This design was run with a modified .lib file in place of the original IHP SG13G2 PDK's. Gate delays, capacitances and power were changed (see the excerpt below), so these are not the results of the original IHP SG13G2. The PDK's .lef, .gds and wire RC files are unchanged.

`config.mk`:
```
export PLATFORM = ihp-sg13g2
export DESIGN_NAME = fetch_ctrl_flat
export DESIGN_NICKNAME = d
export VERILOG_FILES = /design/src/rtl/fetch_ctrl_pkg.sv /design/src/rtl/fetch_ctrl_if.sv /design/src/rtl/fetch_fifo.sv /design/src/rtl/fetch_ctrl.sv /design/src/flat_wrapper.sv
export SDC_FILE = /design/constraint.sdc
export NUM_CORES = 1
export LEC_CHECK = 0
export ABC_AREA = 1
export BUFFER_PORTS_ARGS = -buffer_cell sg13g2_buf_2
export CAP_MARGIN = 20
export CORE_ASPECT_RATIO = 1.4
export CORE_MARGIN = 25
export CORE_UTILIZATION = 45
export CTS_BUF_LIST = sg13g2_buf_4 sg13g2_buf_8
export DETAILED_ROUTE_END_ITERATION = 7
export LIB_FILES = /design/modified/sg13g2_stdcell_typ_1p20V_25C.lib
export MAX_ROUTING_LAYER = Metal4
export PLACE_DENSITY = 0.68
export SLEW_MARGIN = 20
export SYNTH_ARGS = -nofsm -noshare
export SYNTH_HDL_FRONTEND = slang
export SYNTH_SLANG_ARGS = --single-unit
export TNS_END_PERCENT = 50
```
`constraint.sdc`:
```
create_clock -name clk -period 3.7 [get_ports clk]
set_clock_uncertainty 0.15 [all_clocks]
set_input_delay 0.74 -clock clk [delete_from_list [all_inputs] [get_ports clk]]
set_output_delay 0.74 -clock clk [all_outputs]
set_load 0.1 [all_outputs]
```
`src/rtl/fetch_ctrl_pkg.sv`:
```
// Shared definitions for the instruction fetch controller.
//   state_t       : fetch FSM encoding (2 bits)
//   fetch_entry_t : one instruction queue entry {pc, inst}
//   PC_STEP / NOP : sequential fetch increment and empty-slot instruction value
package fetch_ctrl_pkg;

  typedef enum logic [1:0] {
    ST_IDLE  = 2'd0,
    ST_REQ   = 2'd1,
    ST_DRAIN = 2'd2,
    ST_FULL  = 2'd3
  } state_t;

  localparam logic [31:0] PC_STEP = 32'd4;
  localparam logic [31:0] NOP     = 32'h0000_0000;

  typedef struct packed {
    logic [31:0] pc;
    logic [31:0] inst;
  } fetch_entry_t;

  // Sequential successor; wraps modulo 2^32 by construction.
  function automatic logic [31:0] next_pc(input logic [31:0] pc);
    return pc + PC_STEP;
  endfunction

endpackage

```
`src/rtl/fetch_ctrl_if.sv`:
```
// Fetch controller bus bundle.
//   Memory side : mem_req, mem_addr (ctrl -> mem); mem_ack, mem_rdata (mem -> ctrl)
//   Decode side : inst_valid, inst, inst_pc (ctrl -> decode); inst_ready (decode -> ctrl)
//   master modport is the fetch controller, slave modport is its environment.
interface fetch_ctrl_if;

  logic        mem_req;
  logic [31:0] mem_addr;
  logic        mem_ack;
  logic [31:0] mem_rdata;
  logic        inst_valid;
  logic [31:0] inst;
  logic [31:0] inst_pc;
  logic        inst_ready;

  modport master (
    output mem_req, mem_addr, inst_valid, inst, inst_pc,
    input  mem_ack, mem_rdata, inst_ready
  );

  modport slave (
    input  mem_req, mem_addr, inst_valid, inst, inst_pc,
    output mem_ack, mem_rdata, inst_ready
  );

endinterface

```
`src/rtl/fetch_fifo.sv`:
```
// Two-entry instruction queue organised as a shift pair: entry 0 is always
// the head, so head/head_valid come straight from flops.
//   clk, rst_n : clock, async active-low reset
//   push, din  : enqueue request and data (ignored when full without a pop)
//   pop        : dequeue head (ignored when empty)
//   clear      : drop all entries; overrides push and pop
//   head       : head entry, head_valid : queue not empty, count : 0..2
module fetch_fifo
  import fetch_ctrl_pkg::*;
(
  input  logic         clk,
  input  logic         rst_n,
  input  logic         push,
  input  logic         pop,
  input  logic         clear,
  input  fetch_entry_t din,
  output fetch_entry_t head,
  output logic         head_valid,
  output logic [1:0]   count
);

  fetch_entry_t entry1;
  logic         do_push;
  logic         do_pop;
  logic [1:0]   count_nxt;

  always_comb begin
    do_pop    = pop && (count != 2'd0);
    do_push   = push && ((count != 2'd2) || do_pop);
    count_nxt = count + {1'b0, do_push} - {1'b0, do_pop};
    if (clear) begin
      count_nxt = 2'd0;
    end
  end

  always_ff @(posedge clk or negedge rst_n) begin
    if (!rst_n) begin
      head       <= '{pc: 32'h0, inst: NOP};
      entry1     <= '{pc: 32'h0, inst: NOP};
      count      <= 2'd0;
      head_valid <= 1'b0;
    end else begin
      count      <= count_nxt;
      head_valid <= (count_nxt != 2'd0);
      if (!clear) begin
        case ({do_push, do_pop})
          2'b10: begin
            if (count == 2'd0) head <= din;
            else               entry1 <= din;
          end
          2'b01: head <= entry1;
          2'b11: begin
            if (count == 2'd1) begin
              head <= din;
            end else begin
              head   <= entry1;
              entry1 <= din;
            end
          end
          default: ;
        endcase
      end
    end
  end

endmodule

```
`src/rtl/fetch_ctrl.sv`:
```
// Instruction fetch controller: issues one memory read at a time, queues
// returned words with their address, and handles redirects (jmp) including
// a request already on the bus, whose late response is drained and dropped.
//   clk, rst_n   : clock, async active-low reset
//   hazard_stall : blocks dequeue only; fetching continues
//   jmp, dest    : one-cycle redirect and its target (word aligned internally)
//   bus          : fetch_ctrl_if.master (memory request side + decode side)
//
// state    | meaning
// ---------+--------------------------------------------------------
// ST_IDLE  | one cycle after reset release, no request
// ST_REQ   | request to fetch_pc on the bus
// ST_DRAIN | killed request on the bus, response will be discarded
// ST_FULL  | queue full, request withheld until the decoder pops
module fetch_ctrl
  import fetch_ctrl_pkg::*;
#(
  parameter logic [31:0] RESET_PC = 32'h0000_0000,
  parameter int          QDEPTH   = 2
) (
  input  logic         clk,
  input  logic         rst_n,
  input  logic         hazard_stall,
  input  logic         jmp,
  input  logic [31:0]  dest,
  fetch_ctrl_if.master bus
);

  localparam logic [2:0] QDEPTH_W = 3'(QDEPTH);

  state_t       state, state_nxt;
  logic [31:0]  fetch_pc, fetch_pc_nxt;
  logic [31:0]  kill_addr, kill_addr_nxt;
  logic         mem_req;
  logic         push, pop, clear;
  logic [2:0]   post_cnt;
  logic [1:0]   count;
  fetch_entry_t head;
  logic         head_valid;

  fetch_fifo u_fifo (
    .clk        (clk),
    .rst_n      (rst_n),
    .push       (push),
    .pop        (pop),
    .clear      (clear),
    .din        ('{pc: fetch_pc, inst: bus.mem_rdata}),
    .head       (head),
    .head_valid (head_valid),
    .count      (count)
  );

  always_ff @(posedge clk or negedge rst_n) begin
    if (!rst_n) begin
      state     <= ST_IDLE;
      fetch_pc  <= RESET_PC;
      kill_addr <= RESET_PC;
    end else begin
      state     <= state_nxt;
      fetch_pc  <= fetch_pc_nxt;
      kill_addr <= kill_addr_nxt;
    end
  end

  always_comb begin
    state_nxt     = state;
    fetch_pc_nxt  = fetch_pc;
    kill_addr_nxt = kill_addr;
    mem_req       = 1'b0;
    push          = 1'b0;
    clear         = 1'b0;
    pop           = head_valid & bus.inst_ready & ~hazard_stall & ~jmp;
    // Occupancy after this edge if the current response is pushed.
    post_cnt      = {1'b0, count} + 3'd1 - {2'b00, pop};

    case (state)
      ST_IDLE: state_nxt = ST_REQ;
      ST_REQ: begin
        mem_req = 1'b1;
        if (bus.mem_ack) begin
          push         = 1'b1;
          fetch_pc_nxt = next_pc(fetch_pc);
          state_nxt    = (post_cnt >= QDEPTH_W) ? ST_FULL : ST_REQ;
        end
      end
      ST_DRAIN: begin
        mem_req = 1'b1;
        if (bus.mem_ack) state_nxt = ST_REQ;
      end
      ST_FULL: begin
        if (pop) state_nxt = ST_REQ;
      end
      default: state_nxt = ST_IDLE;
    endcase

    // Redirect overrides everything decided above.
    if (jmp) begin
      clear        = 1'b1;
      push         = 1'b0;
      fetch_pc_nxt = dest & ~32'h3;
      if (mem_req && !bus.mem_ack) begin
        state_nxt = ST_DRAIN;
        // A second jmp while draining must keep the original bus address.
        if (state != ST_DRAIN) kill_addr_nxt = fetch_pc;
      end else begin
        state_nxt = ST_REQ;
      end
    end
  end

  assign bus.mem_req    = mem_req;
  assign bus.mem_addr   = (state == ST_DRAIN) ? kill_addr : fetch_pc;
  assign bus.inst_valid = head_valid;
  assign bus.inst       = head.inst;
  assign bus.inst_pc    = head.pc;

endmodule
```
`src/flat_wrapper.sv`:
```
// flat-port wrapper written by rule: the top's interface ports become plain ports
module fetch_ctrl_flat import fetch_ctrl_pkg::*;
#(
  parameter logic [31:0] RESET_PC = 32'h0000_0000,
  parameter int          QDEPTH   = 2
)
  (clk, rst_n, hazard_stall, jmp, dest, bus_mem_req, bus_mem_addr, bus_inst_valid, bus_inst, bus_inst_pc, bus_mem_ack, bus_mem_rdata, bus_inst_ready);
  fetch_ctrl_if bus_i ();
  input  logic clk;
  input  logic rst_n;
  input  logic hazard_stall;
  input  logic jmp;
  input  logic [31:0] dest;
  output wire logic [$bits(bus_i.mem_req)-1:0] bus_mem_req;
  output wire logic [$bits(bus_i.mem_addr)-1:0] bus_mem_addr;
  output wire logic [$bits(bus_i.inst_valid)-1:0] bus_inst_valid;
  output wire logic [$bits(bus_i.inst)-1:0] bus_inst;
  output wire logic [$bits(bus_i.inst_pc)-1:0] bus_inst_pc;
  input wire logic [$bits(bus_i.mem_ack)-1:0] bus_mem_ack;
  input wire logic [$bits(bus_i.mem_rdata)-1:0] bus_mem_rdata;
  input wire logic [$bits(bus_i.inst_ready)-1:0] bus_inst_ready;
  assign bus_mem_req = bus_i.mem_req;
  assign bus_mem_addr = bus_i.mem_addr;
  assign bus_inst_valid = bus_i.inst_valid;
  assign bus_inst = bus_i.inst;
  assign bus_inst_pc = bus_i.inst_pc;
  assign bus_i.mem_ack = bus_mem_ack;
  assign bus_i.mem_rdata = bus_mem_rdata;
  assign bus_i.inst_ready = bus_inst_ready;
  fetch_ctrl #(.RESET_PC(RESET_PC), .QDEPTH(QDEPTH)) u_core (.clk(clk), .rst_n(rst_n), .hazard_stall(hazard_stall), .jmp(jmp), .dest(dest), .bus(bus_i));
endmodule
```
`ihp-sg13g2_excerpts/config.mk`:
```
# Some lines of ihp-sg13g2/config.mk
# A value set with ?= is a default, which the design's own settings replace.
export DONT_USE_CELLS += \
sg13g2_lgcp_1 \
sg13g2_sighold \
sg13g2_slgcp_1 \
sg13g2_dfrbp_2
export CORE_MARGIN ?= 17.5
export PLACE_DENSITY ?= 0.65
export MIN_ROUTING_LAYER    ?= Metal2
export MAX_ROUTING_LAYER    ?= Metal5
```
`ihp-sg13g2_excerpts/tech.lef`:
```
# Some lines of ihp-sg13g2/lef/sg13g2_tech.lef
LAYER Metal1
  TYPE ROUTING ;
  DIRECTION HORIZONTAL ;
  PITCH 0.42 ;
  WIDTH 0.16 ;
END Metal1
LAYER Metal2
  TYPE ROUTING ;
  DIRECTION VERTICAL ;
  PITCH 0.48 ;
  WIDTH 0.20 ;
END Metal2
LAYER Metal3
  TYPE ROUTING ;
  DIRECTION HORIZONTAL ;
  PITCH 0.42 ;
  WIDTH 0.20 ;
END Metal3
LAYER Metal4
  TYPE ROUTING ;
  DIRECTION VERTICAL ;
  PITCH 0.48 ;
  WIDTH 0.20 ;
END Metal4
LAYER Metal5
  TYPE ROUTING ;
  DIRECTION HORIZONTAL ;
  PITCH 0.42 ;
  WIDTH 0.20 ;
END Metal5
# Some lines of ihp-sg13g2/lef/sg13g2_stdcell.lef
SITE CoreSite
  CLASS CORE ;
  SIZE 0.48 BY 3.78 ;
END CoreSite
```
`ihp-sg13g2_excerpts/setRC.tcl`:
```
# Some lines of ihp-sg13g2/setRC.tcl
# kohm/um and pF/um, for estimates until the routed wires are extracted.
set_layer_rc -layer Metal2 -resistance 2.53519E-03 -capacitance 1.69121E-04
set_layer_rc -layer Metal3 -resistance 1.54329E-03 -capacitance 1.82832E-04
set_layer_rc -layer Metal4 -resistance 6.31424E-04 -capacitance 1.66454E-04
set_layer_rc -layer Metal5 -resistance 6.84051E-04 -capacitance 8.57431E-05
set_wire_rc -signal -resistance 2.07259E-03 -capacitance 1.73072E-04
set_wire_rc -clock -resistance 2.48603E-03 -capacitance 1.44812E-04
```
`ihp-sg13g2_excerpts/modified/cells.lib`:
```
/* Modified .lib (not the original IHP SG13G2 values) */
/* Excerpt of the modified library that the flow read. Cells: for some kinds of gate, the type with
   the most total area after synthesis (run 1). It also covers part of the worst setup path after
   layout (run 1). Delay tables are given for some arcs of that path, cut to the rows and columns
   near its slews and loads. The other tables are samples, cut to their first index points. Other
   cells, attributes and tables are omitted. */
/* /design/modified/sg13g2_stdcell_typ_1p20V_25C.lib (modified) */
library (sg13g2_stdcell_typ_1p20V_25C) {
  delay_model : table_lookup;
  capacitive_load_unit (1,pf);
  leakage_power_unit : "1pW";
  time_unit : "1ns";
  voltage_unit : "1V";
  input_threshold_pct_fall : 50;
  input_threshold_pct_rise : 50;
  nom_voltage : 1.2;
  output_threshold_pct_fall : 50;
  output_threshold_pct_rise : 50;
  slew_lower_threshold_pct_fall : 20;
  slew_lower_threshold_pct_rise : 20;
  slew_upper_threshold_pct_fall : 80;
  slew_upper_threshold_pct_rise : 80;
  power_lut_template (POWER_7x7ds1) {
    variable_1 : input_transition_time;
    variable_2 : total_output_net_capacitance;
  }
  lu_table_template (TIMING_DELAY_7x7ds1) {
    variable_1 : input_net_transition;
    variable_2 : total_output_net_capacitance;
  }
  power_lut_template (passive_POWER_7x1ds1) {
    variable_1 : input_transition_time;
  }
  cell (sg13g2_a21oi_1) {
    area : 9.072;
    cell_leakage_power : 107.608;
    pin (Y) {
      direction : "output";
      function : "!((A1*A2)+B1)";
      max_capacitance : 0.3;
      timing () {
        related_pin : "A1";
        timing_sense : negative_unate;
        timing_type : combinational;
        cell_rise (TIMING_DELAY_7x7ds1) {
          index_1 ("0.0186, 0.0966");
          index_2 ("0.001, 0.0234");
          values ( \
            "0.0436265, 0.166194", \
            "0.0675625, 0.196381" \
          );
        }
      }
      internal_power () {
        related_pin : "B1";
        rise_power (POWER_7x7ds1) {
          index_1 ("0.0186, 0.0966");
          index_2 ("0.001, 0.0234, 0.039");
          values ( \
            "0.00257959, 0.00309428, 0.0030468", \
            "0.00251122, 0.00280801, 0.00286326" \
          );
        }
      }
    }
    pin (A1) {
      direction : "input";
      capacitance : 0.00250155;
    }
    pin (A2) {
      direction : "input";
      capacitance : 0.00253108;
    }
    pin (B1) {
      direction : "input";
      capacitance : 0.00238898;
    }
  }
  cell (sg13g2_and2_1) {
    area : 9.072;
    cell_leakage_power : 155.499;
    pin (X) {
      direction : "output";
      function : "(A*B)";
      max_capacitance : 0.3;
    }
    pin (A) {
      direction : "input";
      capacitance : 0.00200862;
    }
    pin (B) {
      direction : "input";
      capacitance : 0.00200353;
    }
  }
  cell (sg13g2_and3_1) {
    area : 12.7008;
    pin (X) {
      direction : "output";
      function : "(A*B*C)";
      max_capacitance : 0.3;
      timing () {
        related_pin : "B";
        timing_sense : positive_unate;
        timing_type : combinational;
        cell_rise (TIMING_DELAY_7x7ds1) {
          index_1 ("0.0186, 0.0966");
          index_2 ("0.001, 0.0234, 0.039");
          values ( \
            "0.061445, 0.108235, 0.13558", \
            "0.0804642, 0.127701, 0.155069" \
          );
        }
      }
    }
    pin (A) {
      direction : "input";
      capacitance : 0.00200322;
    }
    pin (B) {
      direction : "input";
      capacitance : 0.00198638;
    }
    pin (C) {
      direction : "input";
      capacitance : 0.00199276;
    }
  }
  cell (sg13g2_buf_1) {
    area : 7.2576;
    cell_leakage_power : 127.968;
    pin (X) {
      direction : "output";
      function : "A";
      max_capacitance : 0.3;
      timing () {
        related_pin : "A";
        timing_sense : positive_unate;
        timing_type : combinational;
        cell_rise (TIMING_DELAY_7x7ds1) {
          index_1 ("0.0186, 0.0966, 0.174");
          index_2 ("0.001, 0.0234");
          values ( \
            "0.0313116, 0.0726485", \
            "0.0522738, 0.0940136", \
            "0.0653864, 0.107591" \
          );
        }
      }
    }
    pin (A) {
      direction : "input";
      capacitance : 0.00244446;
    }
  }
  cell (sg13g2_dfrbpq_1) {
    area : 48.9888;
    cell_leakage_power : 352.256;
    pin (Q) {
      direction : "output";
      function : "IQ";
      max_capacitance : 0.3;
      timing () {
        related_pin : "CLK";
        timing_sense : non_unate;
        timing_type : rising_edge;
        cell_rise (TIMING_DELAY_7x7ds1) {
          index_1 ("0.0186, 0.0966");
          index_2 ("0.001, 0.0234");
          values ( \
            "0.132865, 0.188323", \
            "0.164801, 0.220747" \
          );
        }
      }
    }
    pin (CLK) {
      direction : "input";
      capacitance : 0.00274198;
      internal_power () {
        rise_power (passive_POWER_7x1ds1) {
          index_1 ("0.0186, 0.0966, 0.174");
          values ( \
            "0.0114887, 0.0110869, 0.0111144" \
          );
        }
      }
    }
    pin (D) {
      direction : "input";
      capacitance : 0.00140542;
    }
    pin (RESET_B) {
      direction : "input";
      capacitance : 0.00503579;
    }
    ff (IQ,IQN) {
      clear : "RESET_B'";
      clocked_on : "CLK";
      next_state : "D";
    }
  }
  cell (sg13g2_inv_1) {
    area : 5.4432;
    cell_leakage_power : 80.0141;
    pin (Y) {
      direction : "output";
      function : "!(A)";
      max_capacitance : 0.3;
      timing () {
        related_pin : "A";
        timing_sense : negative_unate;
        timing_type : combinational;
        cell_rise (TIMING_DELAY_7x7ds1) {
          index_1 ("0.0186, 0.0966, 0.174");
          index_2 ("0.001, 0.0234, 0.039");
          values ( \
            "0.0154235, 0.0636727, 0.0961028", \
            "0.0298751, 0.0955342, 0.129256", \
            "0.0370945, 0.120773, 0.158428" \
          );
        }
      }
    }
    pin (A) {
      direction : "input";
      capacitance : 0.00215059;
    }
  }
  cell (sg13g2_mux2_1) {
    area : 18.144;
    cell_leakage_power : 224.168;
    pin (X) {
      direction : "output";
      function : "(!S*A0)+(S*A1)";
      max_capacitance : 0.3;
      timing () {
        related_pin : "A0";
        timing_sense : positive_unate;
        timing_type : combinational;
        cell_rise (TIMING_DELAY_7x7ds1) {
          index_1 ("0.0186, 0.0966, 0.174");
          index_2 ("0.001, 0.0234");
          values ( \
            "0.0505456, 0.0957274", \
            "0.0732667, 0.118661", \
            "0.0887282, 0.134694" \
          );
        }
      }
    }
    pin (A0) {
      direction : "input";
      capacitance : 0.00219663;
    }
    pin (A1) {
      direction : "input";
      capacitance : 0.00227884;
    }
    pin (S) {
      direction : "input";
      capacitance : 0.00398974;
    }
  }
  cell (sg13g2_nand2_1) {
    area : 7.2576;
    cell_leakage_power : 106.432;
    pin (Y) {
      direction : "output";
      function : "!(A*B)";
      max_capacitance : 0.3;
      internal_power () {
        related_pin : "B";
        rise_power (POWER_7x7ds1) {
          index_1 ("0.0186, 0.0966, 0.174");
          index_2 ("0.001, 0.0234, 0.039");
          values ( \
            "0.00184142, 0.0019807, 0.0019574", \
            "0.00169741, 0.0018522, 0.0018571", \
            "0.00180724, 0.00179398, 0.00182901" \
          );
        }
      }
    }
    pin (A) {
      direction : "input";
      capacitance : 0.00225103;
    }
    pin (B) {
      direction : "input";
      capacitance : 0.00232293;
    }
  }
  cell (sg13g2_nand3_1) {
    area : 9.072;
    pin (Y) {
      direction : "output";
      function : "!(A*B*C)";
      max_capacitance : 0.3;
      timing () {
        related_pin : "A";
        timing_sense : negative_unate;
        timing_type : combinational;
        cell_fall (TIMING_DELAY_7x7ds1) {
          index_1 ("0.0186, 0.0966, 0.174, 0.3294");
          index_2 ("0.0234, 0.039");
          values ( \
            "0.180243, 0.273306", \
            "0.217081, 0.310674", \
            "0.252329, 0.347774", \
            "0.311207, 0.416124" \
          );
        }
      }
    }
    pin (A) {
      direction : "input";
      capacitance : 0.00224622;
    }
    pin (B) {
      direction : "input";
      capacitance : 0.0023474;
    }
    pin (C) {
      direction : "input";
      capacitance : 0.00232375;
    }
  }
  cell (sg13g2_nand4_1) {
    area : 10.8864;
    pin (Y) {
      direction : "output";
      function : "!(A*B*C*D)";
      max_capacitance : 0.3;
      timing () {
        related_pin : "A";
        timing_sense : negative_unate;
        timing_type : combinational;
        cell_fall (TIMING_DELAY_7x7ds1) {
          index_1 ("0.0186, 0.0966, 0.174, 0.3294");
          index_2 ("0.001, 0.0234, 0.039");
          values ( \
            "0.0571422, 0.23621, 0.358715", \
            "0.0832838, 0.269501, 0.392465", \
            "0.101703, 0.302745, 0.426483", \
            "0.128065, 0.362824, 0.492718" \
          );
        }
      }
    }
    pin (A) {
      direction : "input";
      capacitance : 0.0022394;
    }
    pin (B) {
      direction : "input";
      capacitance : 0.00234807;
    }
    pin (C) {
      direction : "input";
      capacitance : 0.00236267;
    }
    pin (D) {
      direction : "input";
      capacitance : 0.00233949;
    }
  }
  cell (sg13g2_nor2_1) {
    area : 7.2576;
    cell_leakage_power : 63.8511;
    pin (Y) {
      direction : "output";
      function : "!(A+B)";
      max_capacitance : 0.3;
    }
    pin (A) {
      direction : "input";
      capacitance : 0.00285824;
    }
    pin (B) {
      direction : "input";
      capacitance : 0.00274392;
    }
  }
  cell (sg13g2_nor3_2) {
    area : 16.3296;
    pin (Y) {
      direction : "output";
      function : "!(A+B+C)";
      max_capacitance : 0.6;
      timing () {
        related_pin : "C";
        timing_sense : negative_unate;
        timing_type : combinational;
        cell_rise (TIMING_DELAY_7x7ds1) {
          index_1 ("0.0966, 0.174, 0.3294, 0.6408");
          index_2 ("0.001, 0.0468, 0.078");
          values ( \
            "0.0597936, 0.243242, 0.361879", \
            "0.0720603, 0.269565, 0.388153", \
            "0.0889137, 0.320615, 0.442801", \
            "0.113269, 0.404121, 0.543239" \
          );
        }
      }
    }
    pin (A) {
      direction : "input";
      capacitance : 0.00541411;
    }
    pin (B) {
      direction : "input";
      capacitance : 0.00540669;
    }
    pin (C) {
      direction : "input";
      capacitance : 0.00523754;
    }
  }
  cell (sg13g2_o21ai_1) {
    area : 9.072;
    cell_leakage_power : 130.439;
    pin (Y) {
      direction : "output";
      function : "!((A1+A2)*B1)";
      max_capacitance : 0.3;
      timing () {
        related_pin : "A2";
        timing_sense : negative_unate;
        timing_type : combinational;
        cell_rise (TIMING_DELAY_7x7ds1) {
          index_1 ("0.174, 0.3294");
          index_2 ("0.001, 0.0234");
          values ( \
            "0.120482, 0.318342", \
            "0.153542, 0.390156" \
          );
        }
        cell_fall (TIMING_DELAY_7x7ds1) {
          index_1 ("0.0966, 0.174");
          index_2 ("0.001, 0.0234");
          values ( \
            "0.0694478, 0.187303", \
            "0.0835511, 0.219394" \
          );
        }
      }
    }
    pin (A1) {
      direction : "input";
      capacitance : 0.00262981;
    }
    pin (A2) {
      direction : "input";
      capacitance : 0.00260567;
    }
    pin (B1) {
      direction : "input";
      capacitance : 0.00250351;
    }
  }
  cell (sg13g2_or2_1) {
    area : 9.072;
    cell_leakage_power : 159.704;
    pin (X) {
      direction : "output";
      function : "(A+B)";
      max_capacitance : 0.3;
      timing () {
        related_pin : "A";
        timing_sense : positive_unate;
        timing_type : combinational;
        cell_rise (TIMING_DELAY_7x7ds1) {
          index_1 ("0.0186, 0.0966");
          index_2 ("0.001, 0.0234, 0.039");
          values ( \
            "0.0518574, 0.112554, 0.152512", \
            "0.086048, 0.147226, 0.187233" \
          );
        }
      }
    }
    pin (A) {
      direction : "input";
      capacitance : 0.00180219;
    }
    pin (B) {
      direction : "input";
      capacitance : 0.0016769;
    }
  }
  cell (sg13g2_tielo) {
    area : 7.2576;
    cell_leakage_power : 43.9645;
    pin (L_LO) {
      direction : "output";
      function : "0";
    }
  }
  cell (sg13g2_xnor2_1) {
    area : 14.5152;
    cell_leakage_power : 134.389;
    pin (Y) {
      direction : "output";
      function : "!(A^B)";
      max_capacitance : 0.3;
      timing () {
        related_pin : "A";
        timing_sense : non_unate;
        timing_type : combinational;
        cell_rise (TIMING_DELAY_7x7ds1) {
          index_1 ("0.0186, 0.0966");
          index_2 ("0.001, 0.0234, 0.039");
          values ( \
            "0.0391652, 0.134219, 0.19897", \
            "0.0589952, 0.15738, 0.222393" \
          );
        }
      }
    }
    pin (A) {
      direction : "input";
      capacitance : 0.00522826;
    }
    pin (B) {
      direction : "input";
      capacitance : 0.00473213;
    }
  }
}
```
(results with the modified .lib)
Word-level counts from Yosys, hierarchy flattened:

Index checks and enable logic that the tools add are counted.

* register bits after elaboration: 197
* bits of input ports: 70

* bitwise logic cells: 6
* reductions and logical operators: 19
* order comparisons: 1
* muxes and demuxes: 23
* equality and inequality tests: 15
* add/sub/neg operators: 5

Operator list (count)
* 64-bit 2-to-1 mux: 4
* 64-bit case mux with 3 select lines: 1
* 32-bit 2-to-1 mux: 4
* 64-bit case mux with 2 select lines: 1
* 32-bit by 3-bit adder with 32-bit output, second input constant: 1
* 2-bit 2-to-1 mux: 7
* 2-bit inequality test, second input constant: 5
* 2-bit nonzero test: 5
* 3-bit inequality test, second input constant: 3
* 3-bit AND reduction: 3
* 2-bit equality test, second input constant: 4
* 2-bit case mux with 4 select lines: 1
* 2-bit by 1-bit equality test with 1-bit output, second input constant: 3
* 1-bit 2-to-1 mux: 5
* 2-bit logical NOT: 2
* 4-bit AND reduction: 1
* 2-bit by 1-bit adder with 3-bit output, second input constant: 1
* 1-bit bitwise AND: 3
* 3-bit by 2-bit greater-or-equal comparator with 1-bit output, second input constant: 1
* 1-bit logical AND: 3
* 1-bit inverter: 3
* 3-bit nonzero test: 1
* 3-bit by 1-bit subtractor with 3-bit output: 1
* 2-bit by 1-bit adder with 2-bit output: 1
* other kinds (5): 5

Logic depth before layout (Yosys ltp):

Gate-level depths: netlist (run 1).

* word-level depth: 10
* gate-level depth with buffers: 16
* gate-level depth less buffers: 14

Modules after synthesis:

A second synthesis (run 1) with hierarchy kept.

* cells, all modules: 923
* area, all modules: 16938.0 µm²

By module, submodules not included
* fetch_fifo: times used 1, area each 11009.2 µm², cells an instance 521
* fetch_ctrl: times used 1, area each 5928.8 µm², cells an instance 402

Least setup slack after synthesis (run 1):

OpenSTA, ideal clock, no wires.

* path type: reg2out
* start point: register u_core.state[1]
* end point: output bus_mem_addr[16]
* data required time: 2.810 ns
* stages on the path, launching flop included: 6
* path slack: 1.644 ns
* arrival: 1.166 ns
* cell sequence: dfrbpq_1 inv_1 nor2_1 buf_1 buf_1 o21ai_1

* word-level cells in the longest chain between the ends: 2

RTL lines
* from (decl): RTL line fetch_ctrl.sv:31 `state_t state, state_nxt;`
* from (signal assigned): RTL line fetch_ctrl.sv:59 `state <= state_nxt;`
* 2-bit equality test: RTL line fetch_ctrl.sv:112 `assign bus.mem_addr = (state == ST_DRAIN) ? kill_addr : fetch_pc;`
* 32-bit 2-to-1 mux: RTL line fetch_ctrl.sv:112
* to (decl): RTL line flat_wrapper.sv:15 `output wire logic [$bits(bus_i.mem_addr)-1:0] bus_mem_addr;`

Every way passes these cells.

Final worst setup path (run 1):

* start point: register u_core.fetch_pc[3]
* end point: register u_core.fetch_pc[29]

* word-level cells in the longest chain between the ends: 4

RTL lines
* from (decl): RTL line fetch_ctrl.sv:32 `logic [31:0] fetch_pc, fetch_pc_nxt;`
* from (signal assigned): RTL line fetch_ctrl.sv:60 `fetch_pc <= fetch_pc_nxt;`
* 32-bit by 3-bit adder with 32-bit output: RTL line fetch_ctrl_pkg.sv:24 `return pc + PC_STEP;`
* 32-bit 2-to-1 mux: RTL line fetch_ctrl.sv:80 `if (bus.mem_ack) begin`
* 32-bit 2-to-1 mux: RTL line fetch_ctrl.sv:76 `case (state)`
* 32-bit 2-to-1 mux: RTL line fetch_ctrl.sv:97 `if (jmp) begin`

Every way passes these cells. The select of a mux whose other input is x is not followed.
A chain may end at the register's enable or synchronous reset.

The excerpt's cells in the synthesized netlist (run 1):

Instances and area
* dfrbpq_1: count 189, total area 9258.9 µm²
* nand2_1: count 160, total area 1161.2 µm²
* a21oi_1: count 104, total area 943.5 µm²
* o21ai_1: count 82, total area 743.9 µm²
* inv_1: count 111, total area 604.2 µm²
* mux2_1: count 33, total area 598.8 µm²
* buf_1: count 65, total area 471.7 µm²
* nor2_1: count 54, total area 391.9 µm²
* nand3_1: count 28, total area 254.0 µm²
* xnor2_1: count 13, total area 188.7 µm²
* nor3_2: count 5, total area 81.6 µm²
* nand4_1: count 4, total area 43.5 µm²
* and2_1: count 2, total area 18.1 µm²
* or2_1: count 2, total area 18.1 µm²
* and3_1: count 1, total area 12.7 µm²
* tielo: count 1, total area 7.3 µm²
* types not in the excerpt (9): count 92, total area 987.7 µm²
* all cells: count 946, total area 15786.0 µm²

Cell delays on the worst setup path of the routed design (run 1):

With extracted wires. A load is pins plus wire; the timer also models wire resistance, so a delay can differ from the table's value at that load.

* path type: reg2reg
* clock arrival at the launching flip-flop: 0.1813 ns

Arc by arc
* dfrbpq_1: arc CLK to Q, edge in and out rise to rise, wire delay to the input 0.0000 ns, input transition 0.0169 ns, load capacitance 0.0181 pF, cell delay 0.1745 ns, arrival at the output 0.3558 ns
* and3_1: arc B to X, edge in and out rise to rise, wire delay to the input 0.0002 ns, input transition 0.0692 ns, load capacitance 0.0180 pF, cell delay 0.1092 ns, arrival at the output 0.4652 ns
* nand4_1: arc A to Y, edge in and out rise to fall, wire delay to the input 0.0002 ns, input transition 0.0549 ns, load capacitance 0.0154 pF, cell delay 0.1868 ns, arrival at the output 0.6522 ns
* nor3_2: arc C to Y, edge in and out fall to rise, wire delay to the input 0.0002 ns, input transition 0.1989 ns, load capacitance 0.0142 pF, cell delay 0.1332 ns, arrival at the output 0.7856 ns
* nand4_1: arc A to Y, edge in and out rise to fall, wire delay to the input 0.0002 ns, input transition 0.1218 ns, load capacitance 0.0247 pF, cell delay 0.2904 ns, arrival at the output 1.0762 ns
* nor3_2: arc C to Y, edge in and out fall to rise, wire delay to the input 0.0007 ns, input transition 0.2960 ns, load capacitance 0.0127 pF, cell delay 0.1426 ns, arrival at the output 1.2196 ns
* nand4_1: arc A to Y, edge in and out rise to fall, wire delay to the input 0.0001 ns, input transition 0.1261 ns, load capacitance 0.0189 pF, cell delay 0.2436 ns, arrival at the output 1.4633 ns
* nor3_2: arc C to Y, edge in and out fall to rise, wire delay to the input 0.0002 ns, input transition 0.2405 ns, load capacitance 0.0109 pF, cell delay 0.1250 ns, arrival at the output 1.5885 ns
* nand4_1: arc A to Y, edge in and out rise to fall, wire delay to the input 0.0002 ns, input transition 0.1115 ns, load capacitance 0.0198 pF, cell delay 0.2456 ns, arrival at the output 1.8343 ns
* nor3_2: arc C to Y, edge in and out fall to rise, wire delay to the input 0.0004 ns, input transition 0.2479 ns, load capacitance 0.0137 pF, cell delay 0.1394 ns, arrival at the output 1.9740 ns
* nand3_1: arc A to Y, edge in and out rise to fall, wire delay to the input 0.0001 ns, input transition 0.1252 ns, load capacitance 0.0334 pF, cell delay 0.2901 ns, arrival at the output 2.2643 ns
* o21ai_1: arc A2 to Y, edge in and out fall to rise, wire delay to the input 0.0005 ns, input transition 0.2924 ns, load capacitance 0.0041 pF, cell delay 0.1773 ns, arrival at the output 2.4421 ns
* o21ai_1: arc A2 to Y, edge in and out rise to fall, wire delay to the input 0.0000 ns, input transition 0.1300 ns, load capacitance 0.0042 pF, cell delay 0.0936 ns, arrival at the output 2.5357 ns

* arrival: 2.5358 ns
* data required time: 3.6258 ns
* path slack: 1.0900 ns

(results with the modified .lib)
==> results_tabular.tex, run 1 <==
\begin{tabular}{lr}
\hline
Metric & Value \\
\hline
\multicolumn{2}{l}{\textbf{Outcome}} \\
\quad Failing checks & fanout limit \\
\quad Outcome & complete, but fails checks \\
\multicolumn{2}{l}{\textbf{Route}} \\
\quad Antenna Nets Post-Route & 0 \\
\quad Number of iterations in the first detailed-routing pass & 4 \\
\quad Routed vias & 7221 \\
\quad Number of vias per cell after detailed routing & 5.99 \\
\quad Metal4 routed WL & 568 um \\
\quad Routed Metal2 length & 17400 um \\
\quad Final wirelength & 33400 um \\
\quad Metal3 wire len & 15400 um \\
\quad DRC violation total after the first TritonRoute iteration & 349 \\
\quad Post-detailed-route DRC marker count & 0 \\
\quad Mean routed wirelength per cell & 27.7 um \\
\multicolumn{2}{l}{\textbf{Clocking}} \\
\quad Number of gates resized after cts & 0 \\
\quad H-tree depth & 5 \\
\quad Clock sink count & 189 \\
\quad Clock tree root driver cell & buf\_8 \\
\quad Longest Clk Path Bufs & 3 \\
\quad Quantity of hold-fixing buffers added after cts & 0 \\
\quad TritonCTS buffer count & 49 \\
\quad Clock insertion delay at the later pin of the skew report & 0.18 ns \\
\quad TritonCTS clock tree & built \\
\quad Clk pin slew, worst setup/hold paths & 0.02 ns \\
\quad Post-CTS Setup Inserts & 0 \\
\multicolumn{2}{l}{\textbf{Die}} \\
\quad Height of the die & 272 um \\
\quad Horizontal die dimension & 208 um \\
\quad Die outline area & 0.0566 mm\^{}2 \\
\quad Top-level port count & 168 \\
\quad Row count & 58 \\
\quad Initial Util & 0.457 \\
\quad Total number of tap cells & 0 \\
\quad Placeable core area & 0.0345 mm\^{}2 \\
\multicolumn{2}{l}{\textbf{Synthesis}} \\
\quad Post-synthesis average cell area & 16.7 um\^{}2 \\
\quad Number of cells produced by synthesis & 946 \\
\quad Cell area after synthesis & 0.0158 mm\^{}2 \\
\quad Commonest cells in the synthesized netlist & dfrbpq\_1 (189), nand2\_1 (160), inv\_1 (111) \\
\quad Yosys reg bits & 189 \\
\quad Top cells by area in the synthesized netlist & dfrbpq\_1 (59\%), nand2\_1 (7.4\%), a21oi\_1 (6.0\%) \\
\quad Number of different library cells in the post-synthesis netlist & 25 \\
\quad Share of the synthesized area in the top cell type & 0.587 \\
\quad Most repeated cell in the gate-level netlist after synthesis & dfrbpq\_1 \\
\quad Synth Warn \# & 1 \\
\quad Sequential area share after synthesis & 0.587 \\
\quad Flip-flop cell with the highest count after synthesis & dfrbpq\_1 \\
\quad Yosys top cell by area & dfrbpq\_1 \\
\multicolumn{2}{l}{\textbf{Critical path}} \\
\quad Slowest stage cell, crit path & nand4\_1 \\
\quad Worst endpoint required time & 3.63 ns \\
\quad Kind of cell with the highest combined delay on the critical path & simple AND/OR/NAND/NOR gates \\
\quad Worst-path cell chain & and3\_1 -> nand4\_1 -> nor3\_2 -> nand4\_1 -> nor3\_2 -> nand4\_1 -> nor3\_2 -> nand4\_1 -> nor3\_2 -> nand3\_1 -> o21ai\_1 -> o21ai\_1 \\
\quad Buffers \& Inverters on Critical Path & 0 \\
\quad Critical Path Start Type & flip-flop \\
\quad Largest fanout on the critical path & 7 \\
\quad Highest cell delay on the worst timing path & 0.29 ns \\
\quad Critical path class & flip-flop to flip-flop \\
\quad Signal arrival time at the worst endpoint & 2.54 ns \\
\quad Kind of end point of the critical path & flip-flop \\
\multicolumn{2}{l}{\textbf{Timing}} \\
\quad Number of max-fanout violations in the final report & 1 \\
\quad Setup repair after global routing missed its margin & false \\
\quad Measured slew at the worst slew-check pin & 0.322 ns \\
\quad Final hold viol count & 0 \\
\quad Time the final worst path needs with I/O delays and setup & 2.61 ns \\
\quad Upper clock frequency limit & 383 MHz \\
\quad Setup total negative slack & 0 ns \\
\quad Final-report setup violation count & 0 \\
\quad Number of pins exceeding their max-slew limit in the final report & 0 \\
\quad Period utilization & 0.705 \\
\quad Worst setup slack after layout & 1.09 ns \\
\quad Relative max-transition margin & 0.871 \\
\multicolumn{2}{l}{\textbf{Global route}} \\
\quad Leftover overflow at the end of global routing & 0 \\
\quad Pin count of the biggest net entering global routing & 17 \\
\quad First-pass GRT wire length & 51000 um \\
\quad Overall global routing resource usage & 0.108 \\
\quad Via count of the first global-routing pass & 7622 \\
\quad Initial antenna violation count & 0 \\
\multicolumn{2}{l}{\textbf{Cells and area}} \\
\quad Utilization after layout & 0.543 \\
\quad Number of filler cells placed in the layout & 1931 \\
\quad Seq. cell area & 0.00926 mm\^{}2 \\
\quad Total number of nets in the final design & 1274 \\
\quad Fraction of layout instances using a drive strength above 1 & 0.181 \\
\quad Syn-to-layout area delta & 18.7\% \\
\quad Area used by multi-input combinational logic & 0.00541 mm\^{}2 \\
\quad Antenna fix cells & 0 \\
\multicolumn{2}{l}{\textbf{Placement}} \\
\quad Post-detail-place hpwl & 26100 um \\
\quad Pre-CTS setup slack & 1.10 ns \\
\quad Count of buffers from port buffering & 161 \\
\quad Final estimated routing congestion in global placement & 0.640 \\
\multicolumn{2}{l}{\textbf{Power and ir drop}} \\
\quad Worst ir drop on vdd & 5.51 mV \\
\quad Leakage dissipation & 875 nW \\
\quad Total power per unit cell area & 473 mW/mm\^{}2 \\
\multicolumn{2}{l}{\textbf{Run}} \\
\quad Max Cap Violations & 0 \\
\multicolumn{2}{l}{\textbf{Worst hold path}} \\
\quad Class of the worst hold path & flip-flop to flip-flop \\
\hline
\end{tabular}
-- logic make-up after synthesis --
logic type      count (synthesis)  share of synthesized area
buf+inv                       179                     0.0702
other cells                     1                   0.000460
mux                            33                     0.0379
xor+xnor                       13                     0.0120
simple gates                  266                      0.132
compound gates                265                      0.161
flops                         189                      0.587
-- registers in the layout, summed over array words and instances, names as in the netlist --
| name | cells |
|---|---|
| u_core.u_fifo.head | 62 |
| u_core.state | 2 |
| u_core.u_fifo.head_valid | 1 |
| u_core.u_fifo.entry1 | 62 |
| u_core.u_fifo.count | 2 |
| u_core.kill_addr | 30 |
| u_core.fetch_pc | 30 |
-- power by group --
part / total, W / internal (W) / switching (W)
sequential: 0.00439 / 0.00411 / 0.000278
combinational: 0.00284 / 0.000683 / 0.00216
clock: 0.00164 / 0.00105 / 0.000581
total: 0.00886 / 0.00585 / 0.00302
-- stage by stage --
step	hold slack, ns	instances	power, W	area, um^2
after detailed placement	0.0856	1153	0.00727	17600
after global placement	0.0847	1153	0.00722	17600
final	0.0892	1205	0.00886	18700
after CTS	0.0916	1205	0.00893	18700
after global routing	0.0955	1205	0.00924	18700
after floorplan	0.0778	949	0.00652	15800
-- path summary, 6_finish.rpt --
check                                                      from  cells after the start  slack [ns]                                    to
setup / recovery                 u_core.fetch_pc[3]$_DFFE_PN0P_                     12        1.09       u_core.fetch_pc[29]$_DFFE_PN0P_
hold / removal             u_core.u_fifo.entry1[16]$_DFFE_PN0P_                      1        0.09  u_core.u_fifo.entry1[16]$_DFFE_PN0P_
setup reg to reg                 u_core.fetch_pc[3]$_DFFE_PN0P_                     12        1.09       u_core.fetch_pc[29]$_DFFE_PN0P_
hold reg to reg            u_core.u_fifo.entry1[16]$_DFFE_PN0P_                      1        0.09  u_core.u_fifo.entry1[16]$_DFFE_PN0P_
max in group asynchronous                                 rst_n                      7        2.08    u_core.u_fifo.head[41]$_DFFE_PN0P_
min in group asynchronous                                 rst_n                      1        0.56     u_core.u_fifo.head[8]$_DFFE_PN0P_
-- cells in the final DEF, fill, tap and decap left out --
| cell type | count |
|---|---|
| a21o_1 | 1 |
| a21oi_1 | 104 |
| a22oi_1 | 78 |
| and2_1 | 2 |
| and3_1 | 1 |
| buf_1 | 111 |
| buf_2 | 161 |
| buf_8 | 49 |
| dfrbpq_1 | 189 |
| inv_1 | 114 |
| mux2_1 | 33 |
| nand2_1 | 160 |
| nand2_2 | 2 |
| nand2b_1 | 4 |
| nand3_1 | 28 |
| nand4_1 | 4 |
| nor2_1 | 54 |
| nor2_2 | 1 |
| nor2b_1 | 1 |
| nor3_1 | 2 |
| nor3_2 | 5 |
| o21ai_1 | 82 |
| or2_1 | 2 |
| tielo | 4 |
| xnor2_1 | 13 |
-- area by class of cell --
type,count,area share
sequential,189,0.494
inverter,111,0.0322
timing repair buffer,272,0.121
tie,4,0.00155
clock buffer,49,0.0617
multi-input combinational,577,0.289
clock inverter,3,0.000871
-- routing by layer --
metal   part of all wire  track usage  vias up
Metal5                 0            -        -
Metal4             0.017            0        0
Metal3              0.46        0.129      117
Metal2              0.52        0.190     3282
Metal1                 -            -     3822
Note: power is estimated with default switching activity, not from simulation.
==> inputs of run 2 (changes only) <==
--- a/config.mk
+++ b/config.mk
@@ -15,7 +15,7 @@
 export DETAILED_ROUTE_END_ITERATION = 7
 export LIB_FILES = /design/modified/sg13g2_stdcell_typ_1p20V_25C.lib
 export MAX_ROUTING_LAYER = Metal4
-export PLACE_DENSITY = 0.68
+export PLACE_DENSITY = 0.71
 export SLEW_MARGIN = 20
 export SYNTH_ARGS = -nofsm -noshare
 export SYNTH_HDL_FRONTEND = slang
==> constraint.sdc (replaced) <==
create_clock -name clk -period 2.2 [get_ports clk]
set_clock_uncertainty 0.15 [all_clocks]
set_input_delay 0.44 -clock clk [delete_from_list [all_inputs] [get_ports clk]]
set_output_delay 0.44 -clock clk [all_outputs]
set_load 0.1 [all_outputs]
(results with the modified .lib)
==> results_tabular.tex, run 2 (synthesis gave the netlist of run 1 again) <==
\begin{tabular}{lr}
\hline
Metric & Value \\
\hline
\multicolumn{2}{l}{\textbf{Timing}} \\
\quad Number of max-fanout violations in the final report & 1 (unchanged) \\
\quad Number of pins exceeding their max-slew limit in the final report & 0 (unchanged) \\
\quad Relative max-transition margin & 0.877 (+0.00588) \\
\quad Time the final worst path needs with I/O delays and setup & 2.04 ns (-0.568 ns) \\
\quad Final-report setup violation count & 0 (unchanged) \\
\quad Period utilization & 0.928 (+0.223) \\
\quad Measured slew at the worst slew-check pin & 0.308 ns (-0.0147 ns) \\
\quad Hold slack final & 0.0899 ns (+0.000666 ns) \\
\quad Setup total negative slack & 0 ns (unchanged) \\
\quad Upper clock frequency limit & 490 MHz (+28\%) \\
\quad Final hold viol count & 0 (unchanged) \\
\quad Setup repair after global routing missed its margin & false \\
\multicolumn{2}{l}{\textbf{Worst hold path}} \\
\quad Class of the worst hold path & flip-flop to flip-flop \\
\quad Hold-critical path depth & 2 (+1) \\
\quad Worst min-delay path startpoint & u\_core.u\_fifo.head[12]\$\_DFFE\_PN0P\_ \\
\multicolumn{2}{l}{\textbf{Global route}} \\
\quad Pin count of the biggest net entering global routing & 17 (unchanged) \\
\quad First-pass GRT wire length & 52900 um (+3.6\%) \\
\quad Leftover overflow at the end of global routing & 0 (unchanged) \\
\quad Via count of the first global-routing pass & 7672 (+0.66\%) \\
\quad Overall global routing resource usage & 0.112 (+0.00419) \\
\quad Initial antenna violation count & 0 (unchanged) \\
\multicolumn{2}{l}{\textbf{Cells and area}} \\
\quad Leading cell types in the layout, fill and taps excluded & dfrbpq\_1 (189), buf\_2 (167), nand2\_1 (160) \\
\quad Biggest regs & u\_core.u\_fifo.entry1 (62), u\_core.u\_fifo.head (62) \\
\quad Seq. cell area & 0.00926 mm\^{}2 (unchanged) \\
\quad Syn-to-layout area delta & 19.7\% \\
\quad Total number of nets in the final design & 1292 (+1.4\%) \\
\quad Fraction of layout instances using a drive strength above 1 & 0.184 (+0.00306) \\
\quad Number of filler cells placed in the layout & 1943 (+0.62\%) \\
\quad Number of non-filler instances in the completed layout & 1223 (+1.5\%) \\
\quad Antenna fix cells & 0 (unchanged) \\
\quad Most common library cell in the layout ignoring fill and taps & dfrbpq\_1 \\
\quad Area used by multi-input combinational logic & 0.00541 mm\^{}2 (unchanged) \\
\multicolumn{2}{l}{\textbf{Die}} \\
\quad Die outline area & 0.0566 mm\^{}2 (unchanged) \\
\quad Placeable core area & 0.0345 mm\^{}2 (unchanged) \\
\quad Top-level port count & 168 (unchanged) \\
\quad Total number of tap cells & 0 (unchanged) \\
\quad Height of the die & 272 um (unchanged) \\
\quad Horizontal die dimension & 208 um (unchanged) \\
\quad Row count & 58 (unchanged) \\
\quad Initial Util & 0.457 (unchanged) \\
\multicolumn{2}{l}{\textbf{Run}} \\
\quad Max Cap Violations & 0 (unchanged) \\
\multicolumn{2}{l}{\textbf{Placement}} \\
\quad Count of buffers from port buffering & 161 (unchanged) \\
\quad Total instance count after detailed placement & 1166 (+1.1\%) \\
\quad Final estimated routing congestion in global placement & 0.634 (-0.88\%) \\
\quad Post-detail-place hpwl & 27000 um (+3.4\%) \\
\multicolumn{2}{l}{\textbf{Critical path}} \\
\quad Critical Path Most Common Cell & nor3\_2 \\
\quad CP Depth & 19 (+7) \\
\quad Critical path class & flip-flop to flip-flop \\
\quad Largest fanout on the critical path & 7 (unchanged) \\
\quad Worst-path cell chain & and3\_1 -> nand4\_1 -> buf\_2 -> nor3\_2 -> nand4\_1 -> buf\_1 -> nor3\_2 -> nand4\_1 -> buf\_1 -> nor3\_2 -> nand4\_1 -> buf\_1 -> nor3\_2 -> nand3\_1 -> buf\_1 -> nor3\_2 -> xnor2\_1 -> nand2\_2 -> nand2\_2 \\
\quad Buffers \& Inverters on Critical Path & 5 (+5) \\
\quad Kind of cell with the highest combined delay on the critical path & simple AND/OR/NAND/NOR gates \\
\quad Signal arrival time at the worst endpoint & 1.98 ns (-0.56 ns) \\
\quad Worst endpoint required time & 2.13 ns (-1.50 ns) \\
\quad Launch point of the worst path & u\_core.fetch\_pc[2]\$\_DFFE\_PN0P\_ \\
\quad Number of cells on the worst reg-to-reg path & 19 (+7) \\
\quad Reg-to-reg startpoint & u\_core.fetch\_pc[2]\$\_DFFE\_PN0P\_ \\
\quad Highest cell delay on the worst timing path & 0.18 ns (-0.11 ns) \\
\quad Slowest stage cell, crit path & dfrbpq\_1 \\
\quad Kind of end point of the critical path & flip-flop \\
\quad Critical Path Start Type & flip-flop \\
\multicolumn{2}{l}{\textbf{Outcome}} \\
\quad Failing checks & fanout limit \\
\quad Outcome & complete, but fails checks \\
\multicolumn{2}{l}{\textbf{Route}} \\
\quad Routed vias & 7428 (+2.9\%) \\
\quad Number of vias per cell after detailed routing & 6.07 (+1.4\%) \\
\quad Mean routed wirelength per cell & 28.3 um (+2.2\%) \\
\quad Final wirelength & 34600 um (+3.7\%) \\
\quad Number of iterations in the first detailed-routing pass & 5 (+1) \\
\quad DRC violation total after the first TritonRoute iteration & 488 (+40\%) \\
\quad Metal4 routed WL & 729 um (+28\%) \\
\quad Routed Metal2 length & 18400 um (+5.9\%) \\
\quad Antenna Nets Post-Route & 0 (unchanged) \\
\quad Metal3 wire len & 15400 um (+0.32\%) \\
\quad Post-detailed-route DRC marker count & 0 (unchanged) \\
\multicolumn{2}{l}{\textbf{Power and ir drop}} \\
\quad Overall Power & 0.0150 W (+69\%) \\
\quad Total power per unit cell area & 791 mW/mm\^{}2 (+67\%) \\
\quad Leakage dissipation & 870 nW (-0.56\%) \\
\quad Worst ir drop on vdd & 12.0 mV (+120\%) \\
\multicolumn{2}{l}{\textbf{Clocking}} \\
\quad Clock insertion delay at the later pin of the skew report & 0.18 ns (about the same) \\
\quad Clock sink count & 189 (unchanged) \\
\quad H-tree depth & 5 (unchanged) \\
\quad Longest Clk Path Bufs & 3 (unchanged) \\
\quad Clk pin slew, worst setup/hold paths & 0.02 ns (about the same) \\
\quad Number of gates resized after cts & 0 (unchanged) \\
\quad TritonCTS buffer count & 49 (unchanged) \\
\quad TritonCTS clock tree & built \\
\quad Clock tree root driver cell & buf\_8 \\
\hline
\end{tabular}
==> run 2: path summary, 6_finish.rpt <==
check | to | slack (ns)
hold reg to reg | u_core.u_fifo.head[12]$_DFFE_PN0P_ | 0.09
setup reg to reg | u_core.fetch_pc[31]$_DFFE_PN0P_ | 0.16
max in group asynchronous | u_core.kill_addr[19]$_DFFE_PN0P_ | 1.06
hold / removal | u_core.u_fifo.head[12]$_DFFE_PN0P_ | 0.09
setup / recovery | u_core.fetch_pc[31]$_DFFE_PN0P_ | 0.16
min in group asynchronous | u_core.u_fifo.entry1[12]$_DFFE_PN0P_ | 0.29
==> run 2: final cells by class <==
class                      count  area share
sequential                   189       0.490
multi-input combinational    577       0.287
timing repair buffer         290       0.128
clock buffer                  49      0.0612
inverter                     111      0.0320
tie                            4     0.00154
clock inverter                 3    0.000864
==> run 2: worst register-to-register path: cells and delay by family, from the launching register on <==
family	cells	stage delay, ns
XOR/XNOR	1	0.07
buffers and inverters	5	0.39
flip-flops	1	0.18
AND/OR/NAND/NOR	13	1.16
==> run 2: metal layers <==
metal | vias to the layer above | part of all wire | GRT usage
Metal5 | - | 0 | -
Metal1 | 3858 | - | -
Metal3 | 128 | 0.45 | 0.127
Metal4 | 0 | 0.021 | 0
Metal2 | 3442 | 0.53 | 0.205
==> run 2: repair_timing <==
item | in CTS | in global routing
setup buffers | 0 | 5
endpoints found under the setup margin | 0 | 6
hold buffers | 0 | 0
==> run 2: stage by stage <==
stage                     instance area (um^2)  utilization  setup slack (ns)
after floorplan                          15800            -             0.291
after global placement                   17700        0.512             0.141
after detailed placement                 17700        0.512            0.0425
after CTS                                18900        0.546            0.0300
after global routing                     18900        0.547            0.0260
final                                    18900        0.547             0.158
==> run 2: report_power, final <==
part           switching [W]  internal, W
Combinational        0.00365      0.00116
Clock               0.000992      0.00177
Sequential          0.000474      0.00691
Total                0.00511      0.00984
==> inputs of run 3 (changes only) <==
==> constraint.sdc (replaced) <==
create_clock -name clk -period 2.2 [get_ports clk]
set_clock_uncertainty 0.15 [all_clocks]
set_input_delay 0.22 -clock clk [delete_from_list [all_inputs] [get_ports clk]]
set_output_delay 0.22 -clock clk [all_outputs]
set_load 0.1 [all_outputs]
(results with the modified .lib)
==> results_tabular.tex, run 3 (synthesis gave the netlist of run 1 again) <==
\begin{tabular}{lr}
\hline
Metric & Value \\
\hline
\multicolumn{2}{l}{\textbf{Critical path}} \\
\quad Worst endpoint required time & 2.13 ns (about the same) \\
\quad Kind of end point of the critical path & flip-flop \\
\quad Worst R2R End & u\_core.fetch\_pc[31]\$\_DFFE\_PN0P\_ \\
\quad Launch point of the worst path & u\_core.fetch\_pc[2]\$\_DFFE\_PN0P\_ \\
\quad Largest fanout on the critical path & 7 (unchanged) \\
\quad Signal arrival time at the worst endpoint & 1.98 ns (about the same) \\
\quad Worst-case register-to-register setup slack & 0.15 ns (about the same) \\
\quad Number of cells on the worst reg-to-reg path & 18 (-1) \\
\quad Critical path class & flip-flop to flip-flop \\
\quad Reg-to-reg startpoint & u\_core.fetch\_pc[2]\$\_DFFE\_PN0P\_ \\
\quad Critical Path Start Type & flip-flop \\
\multicolumn{2}{l}{\textbf{Route}} \\
\quad Post-detailed-route DRC marker count & 0 (unchanged) \\
\quad Routed vias & 7477 (+0.66\%) \\
\quad Number of vias per cell after detailed routing & 6.08 (about the same) \\
\quad Mean routed wirelength per cell & 28.2 um (-0.48\%) \\
\quad DRC violation total after the first TritonRoute iteration & 373 (-24\%) \\
\quad Antenna Nets Post-Route & 0 (unchanged) \\
\quad Number of iterations in the first detailed-routing pass & 4 (-1) \\
\quad Final wirelength & 34600 um (about the same) \\
\multicolumn{2}{l}{\textbf{Outcome}} \\
\quad Failing checks & fanout limit \\
\quad Outcome & complete, but fails checks \\
\multicolumn{2}{l}{\textbf{Worst hold path}} \\
\quad Hold-critical path depth & 2 (unchanged) \\
\quad Class of the worst hold path & primary input to flip-flop \\
\quad Worst min-delay path startpoint & bus\_mem\_rdata[2] \\
\quad Capture endpoint of the worst hold path & u\_core.u\_fifo.entry1[2]\$\_DFFE\_PN0P\_ \\
\multicolumn{2}{l}{\textbf{Cells and area}} \\
\quad Utilization after layout & 0.551 (+0.00357) \\
\quad Most common library cell in the layout ignoring fill and taps & dfrbpq\_1 \\
\quad Syn-to-layout area delta & 20.4\% \\
\quad Fraction of layout instances using a drive strength above 1 & 0.181 (-0.00267) \\
\quad Area used by multi-input combinational logic & 0.00541 mm\^{}2 (unchanged) \\
\quad Number of filler cells placed in the layout & 1881 (-3.2\%) \\
\quad Post-route cell area & 0.0190 mm\^{}2 (+0.65\%) \\
\quad Biggest regs & u\_core.u\_fifo.entry1 (62), u\_core.u\_fifo.head (62) \\
\quad Seq. cell area & 0.00926 mm\^{}2 (unchanged) \\
\quad Leading cell types in the layout, fill and taps excluded & dfrbpq\_1 (189), buf\_2 (166), nand2\_1 (160) \\
\quad Antenna fix cells & 0 (unchanged) \\
\quad Total number of nets in the final design & 1299 (+0.54\%) \\
\multicolumn{2}{l}{\textbf{Timing}} \\
\quad Number of pins exceeding their max-slew limit in the final report & 0 (unchanged) \\
\quad Period utilization & 0.931 (+0.00256) \\
\quad Number of max-fanout violations in the final report & 1 (unchanged) \\
\quad Time the final worst path needs with I/O delays and setup & 2.05 ns (+0.00564 ns) \\
\quad Worst setup slack after layout & 0.153 ns (-0.00564 ns) \\
\quad Final hold viol count & 0 (unchanged) \\
\quad Measured slew at the worst slew-check pin & 0.475 ns (+0.167 ns) \\
\quad Relative max-transition margin & 0.811 (-0.0667) \\
\quad Final-report setup violation count & 0 (unchanged) \\
\quad Setup total negative slack & 0 ns (unchanged) \\
\quad Upper clock frequency limit & 488 MHz (-0.28\%) \\
\quad Hold slack final & 0.0225 ns (-0.0674 ns) \\
\multicolumn{2}{l}{\textbf{Clocking}} \\
\quad H-tree depth & 5 (unchanged) \\
\quad TritonCTS clock tree & built \\
\quad TritonCTS buffer count & 49 (unchanged) \\
\quad Clock sink count & 189 (unchanged) \\
\quad Clk pin slew, worst setup/hold paths & 0.02 ns (about the same) \\
\quad Clock tree root driver cell & buf\_8 \\
\quad Longest Clk Path Bufs & 3 (unchanged) \\
\quad Clock insertion delay at the later pin of the skew report & 0.19 ns (about the same) \\
\quad Number of gates resized after cts & 0 (unchanged) \\
\multicolumn{2}{l}{\textbf{Die}} \\
\quad Die outline area & 0.0566 mm\^{}2 (unchanged) \\
\quad Placeable core area & 0.0345 mm\^{}2 (unchanged) \\
\quad Initial Util & 0.457 (unchanged) \\
\quad Total number of tap cells & 0 (unchanged) \\
\quad Horizontal die dimension & 208 um (unchanged) \\
\quad Row count & 58 (unchanged) \\
\quad Top-level port count & 168 (unchanged) \\
\quad Height of the die & 272 um (unchanged) \\
\multicolumn{2}{l}{\textbf{Placement}} \\
\quad Count of buffers from port buffering & 161 (unchanged) \\
\quad Pre-CTS setup slack & 0.0663 ns (+0.0238 ns) \\
\quad Final estimated routing congestion in global placement & 0.639 (+0.73\%) \\
\quad Cell area after placement & 0.0177 mm\^{}2 (about the same) \\
\quad Post-detail-place hpwl & 26800 um (-0.52\%) \\
\multicolumn{2}{l}{\textbf{Global route}} \\
\quad First-pass GRT wire length & 52800 um (-0.20\%) \\
\quad Leftover overflow at the end of global routing & 0 (unchanged) \\
\quad Pin count of the biggest net entering global routing & 17 (unchanged) \\
\quad Initial antenna violation count & 0 (unchanged) \\
\quad Via count of the first global-routing pass & 7636 (-0.47\%) \\
\quad Overall global routing resource usage & 0.112 (+0.000143) \\
\multicolumn{2}{l}{\textbf{Power and ir drop}} \\
\quad Leakage dissipation & 876 nW (+0.62\%) \\
\quad Total power per unit cell area & 787 mW/mm\^{}2 (-0.53\%) \\
\quad Worst ir drop on vdd & 19.4 mV (+62\%) \\
\multicolumn{2}{l}{\textbf{Run}} \\
\quad Max Cap Violations & 0 (unchanged) \\
\hline
\end{tabular}
run 3: through the flow:
step | cells | power [W]
finish | 1230 | 0.0150
CTS | 1226 | 0.0150
floorplan | 949 | 0.0110
detailed placement | 1166 | 0.0122
global placement | 1166 | 0.0121
global route | 1230 | 0.0156
run 3: worst max path at each step:
| stage | depth (start not counted) | end | slack (ns) |
|---|---|---|---|
| after CTS | 15 | u_core.fetch_pc[31]$_DFFE_PN0P_ | 0.05 |
| final | 18 | u_core.fetch_pc[31]$_DFFE_PN0P_ | 0.15 |
| after global placement | 15 | u_core.fetch_pc[31]$_DFFE_PN0P_ | 0.10 |
| after global routing | 18 | u_core.fetch_pc[31]$_DFFE_PN0P_ | -0.02 |
| after floorplan | 16 | u_core.fetch_pc[31]$_DFFE_PN0P_ | 0.29 |
| after detailed placement | 15 | u_core.fetch_pc[31]$_DFFE_PN0P_ | 0.07 |
run 3: report_power, final:
| group | switching, W | internal, W |
|---|---|---|
| clock | 0.000994 | 0.00177 |
| sequential | 0.000470 | 0.00691 |
| combinational | 0.00365 | 0.00117 |
run 3: what timing repair did:
item	CTS	global route
setup buffers	0	3
hold endpoints to repair	8	1
setup endpoints to repair	0	6
hold buffers	8	1
run 3: routing by layer:
layer	vias to the layer above	global-route usage	wire, um
Metal1	3875	-	-
Metal2	3480	0.205	18400
Metal3	122	0.127	15500
Metal4	0	0	743
Metal5	-	-	0
run 3: cell type report:
cell class,instances,area share
Tie cell,4,0.00153
Clock inverter,3,0.000859
Sequential cell,189,0.487
Clock buffer,49,0.0608
Inverter,111,0.0318
Multi-Input combinational cell,577,0.285
Timing Repair Buffer,297,0.133
run 3: worst max-delay path, stage by stage (launching register included):
cell and delay [ns]:
dfrbpq_1 0.18, and3_1 0.12, nand4_1 0.12, buf_2 0.08, nor3_2 0.09, nand4_1 0.12, buf_2 0.07, nor3_2 0.10
nand4_1 0.13, buf_1 0.07, nor3_2 0.07, nand4_1 0.14, nor3_2 0.12, nand3_1 0.09, buf_1 0.10, nor3_2 0.07
xnor2_1 0.07, nand2_2 0.05, nand2_2 0.03
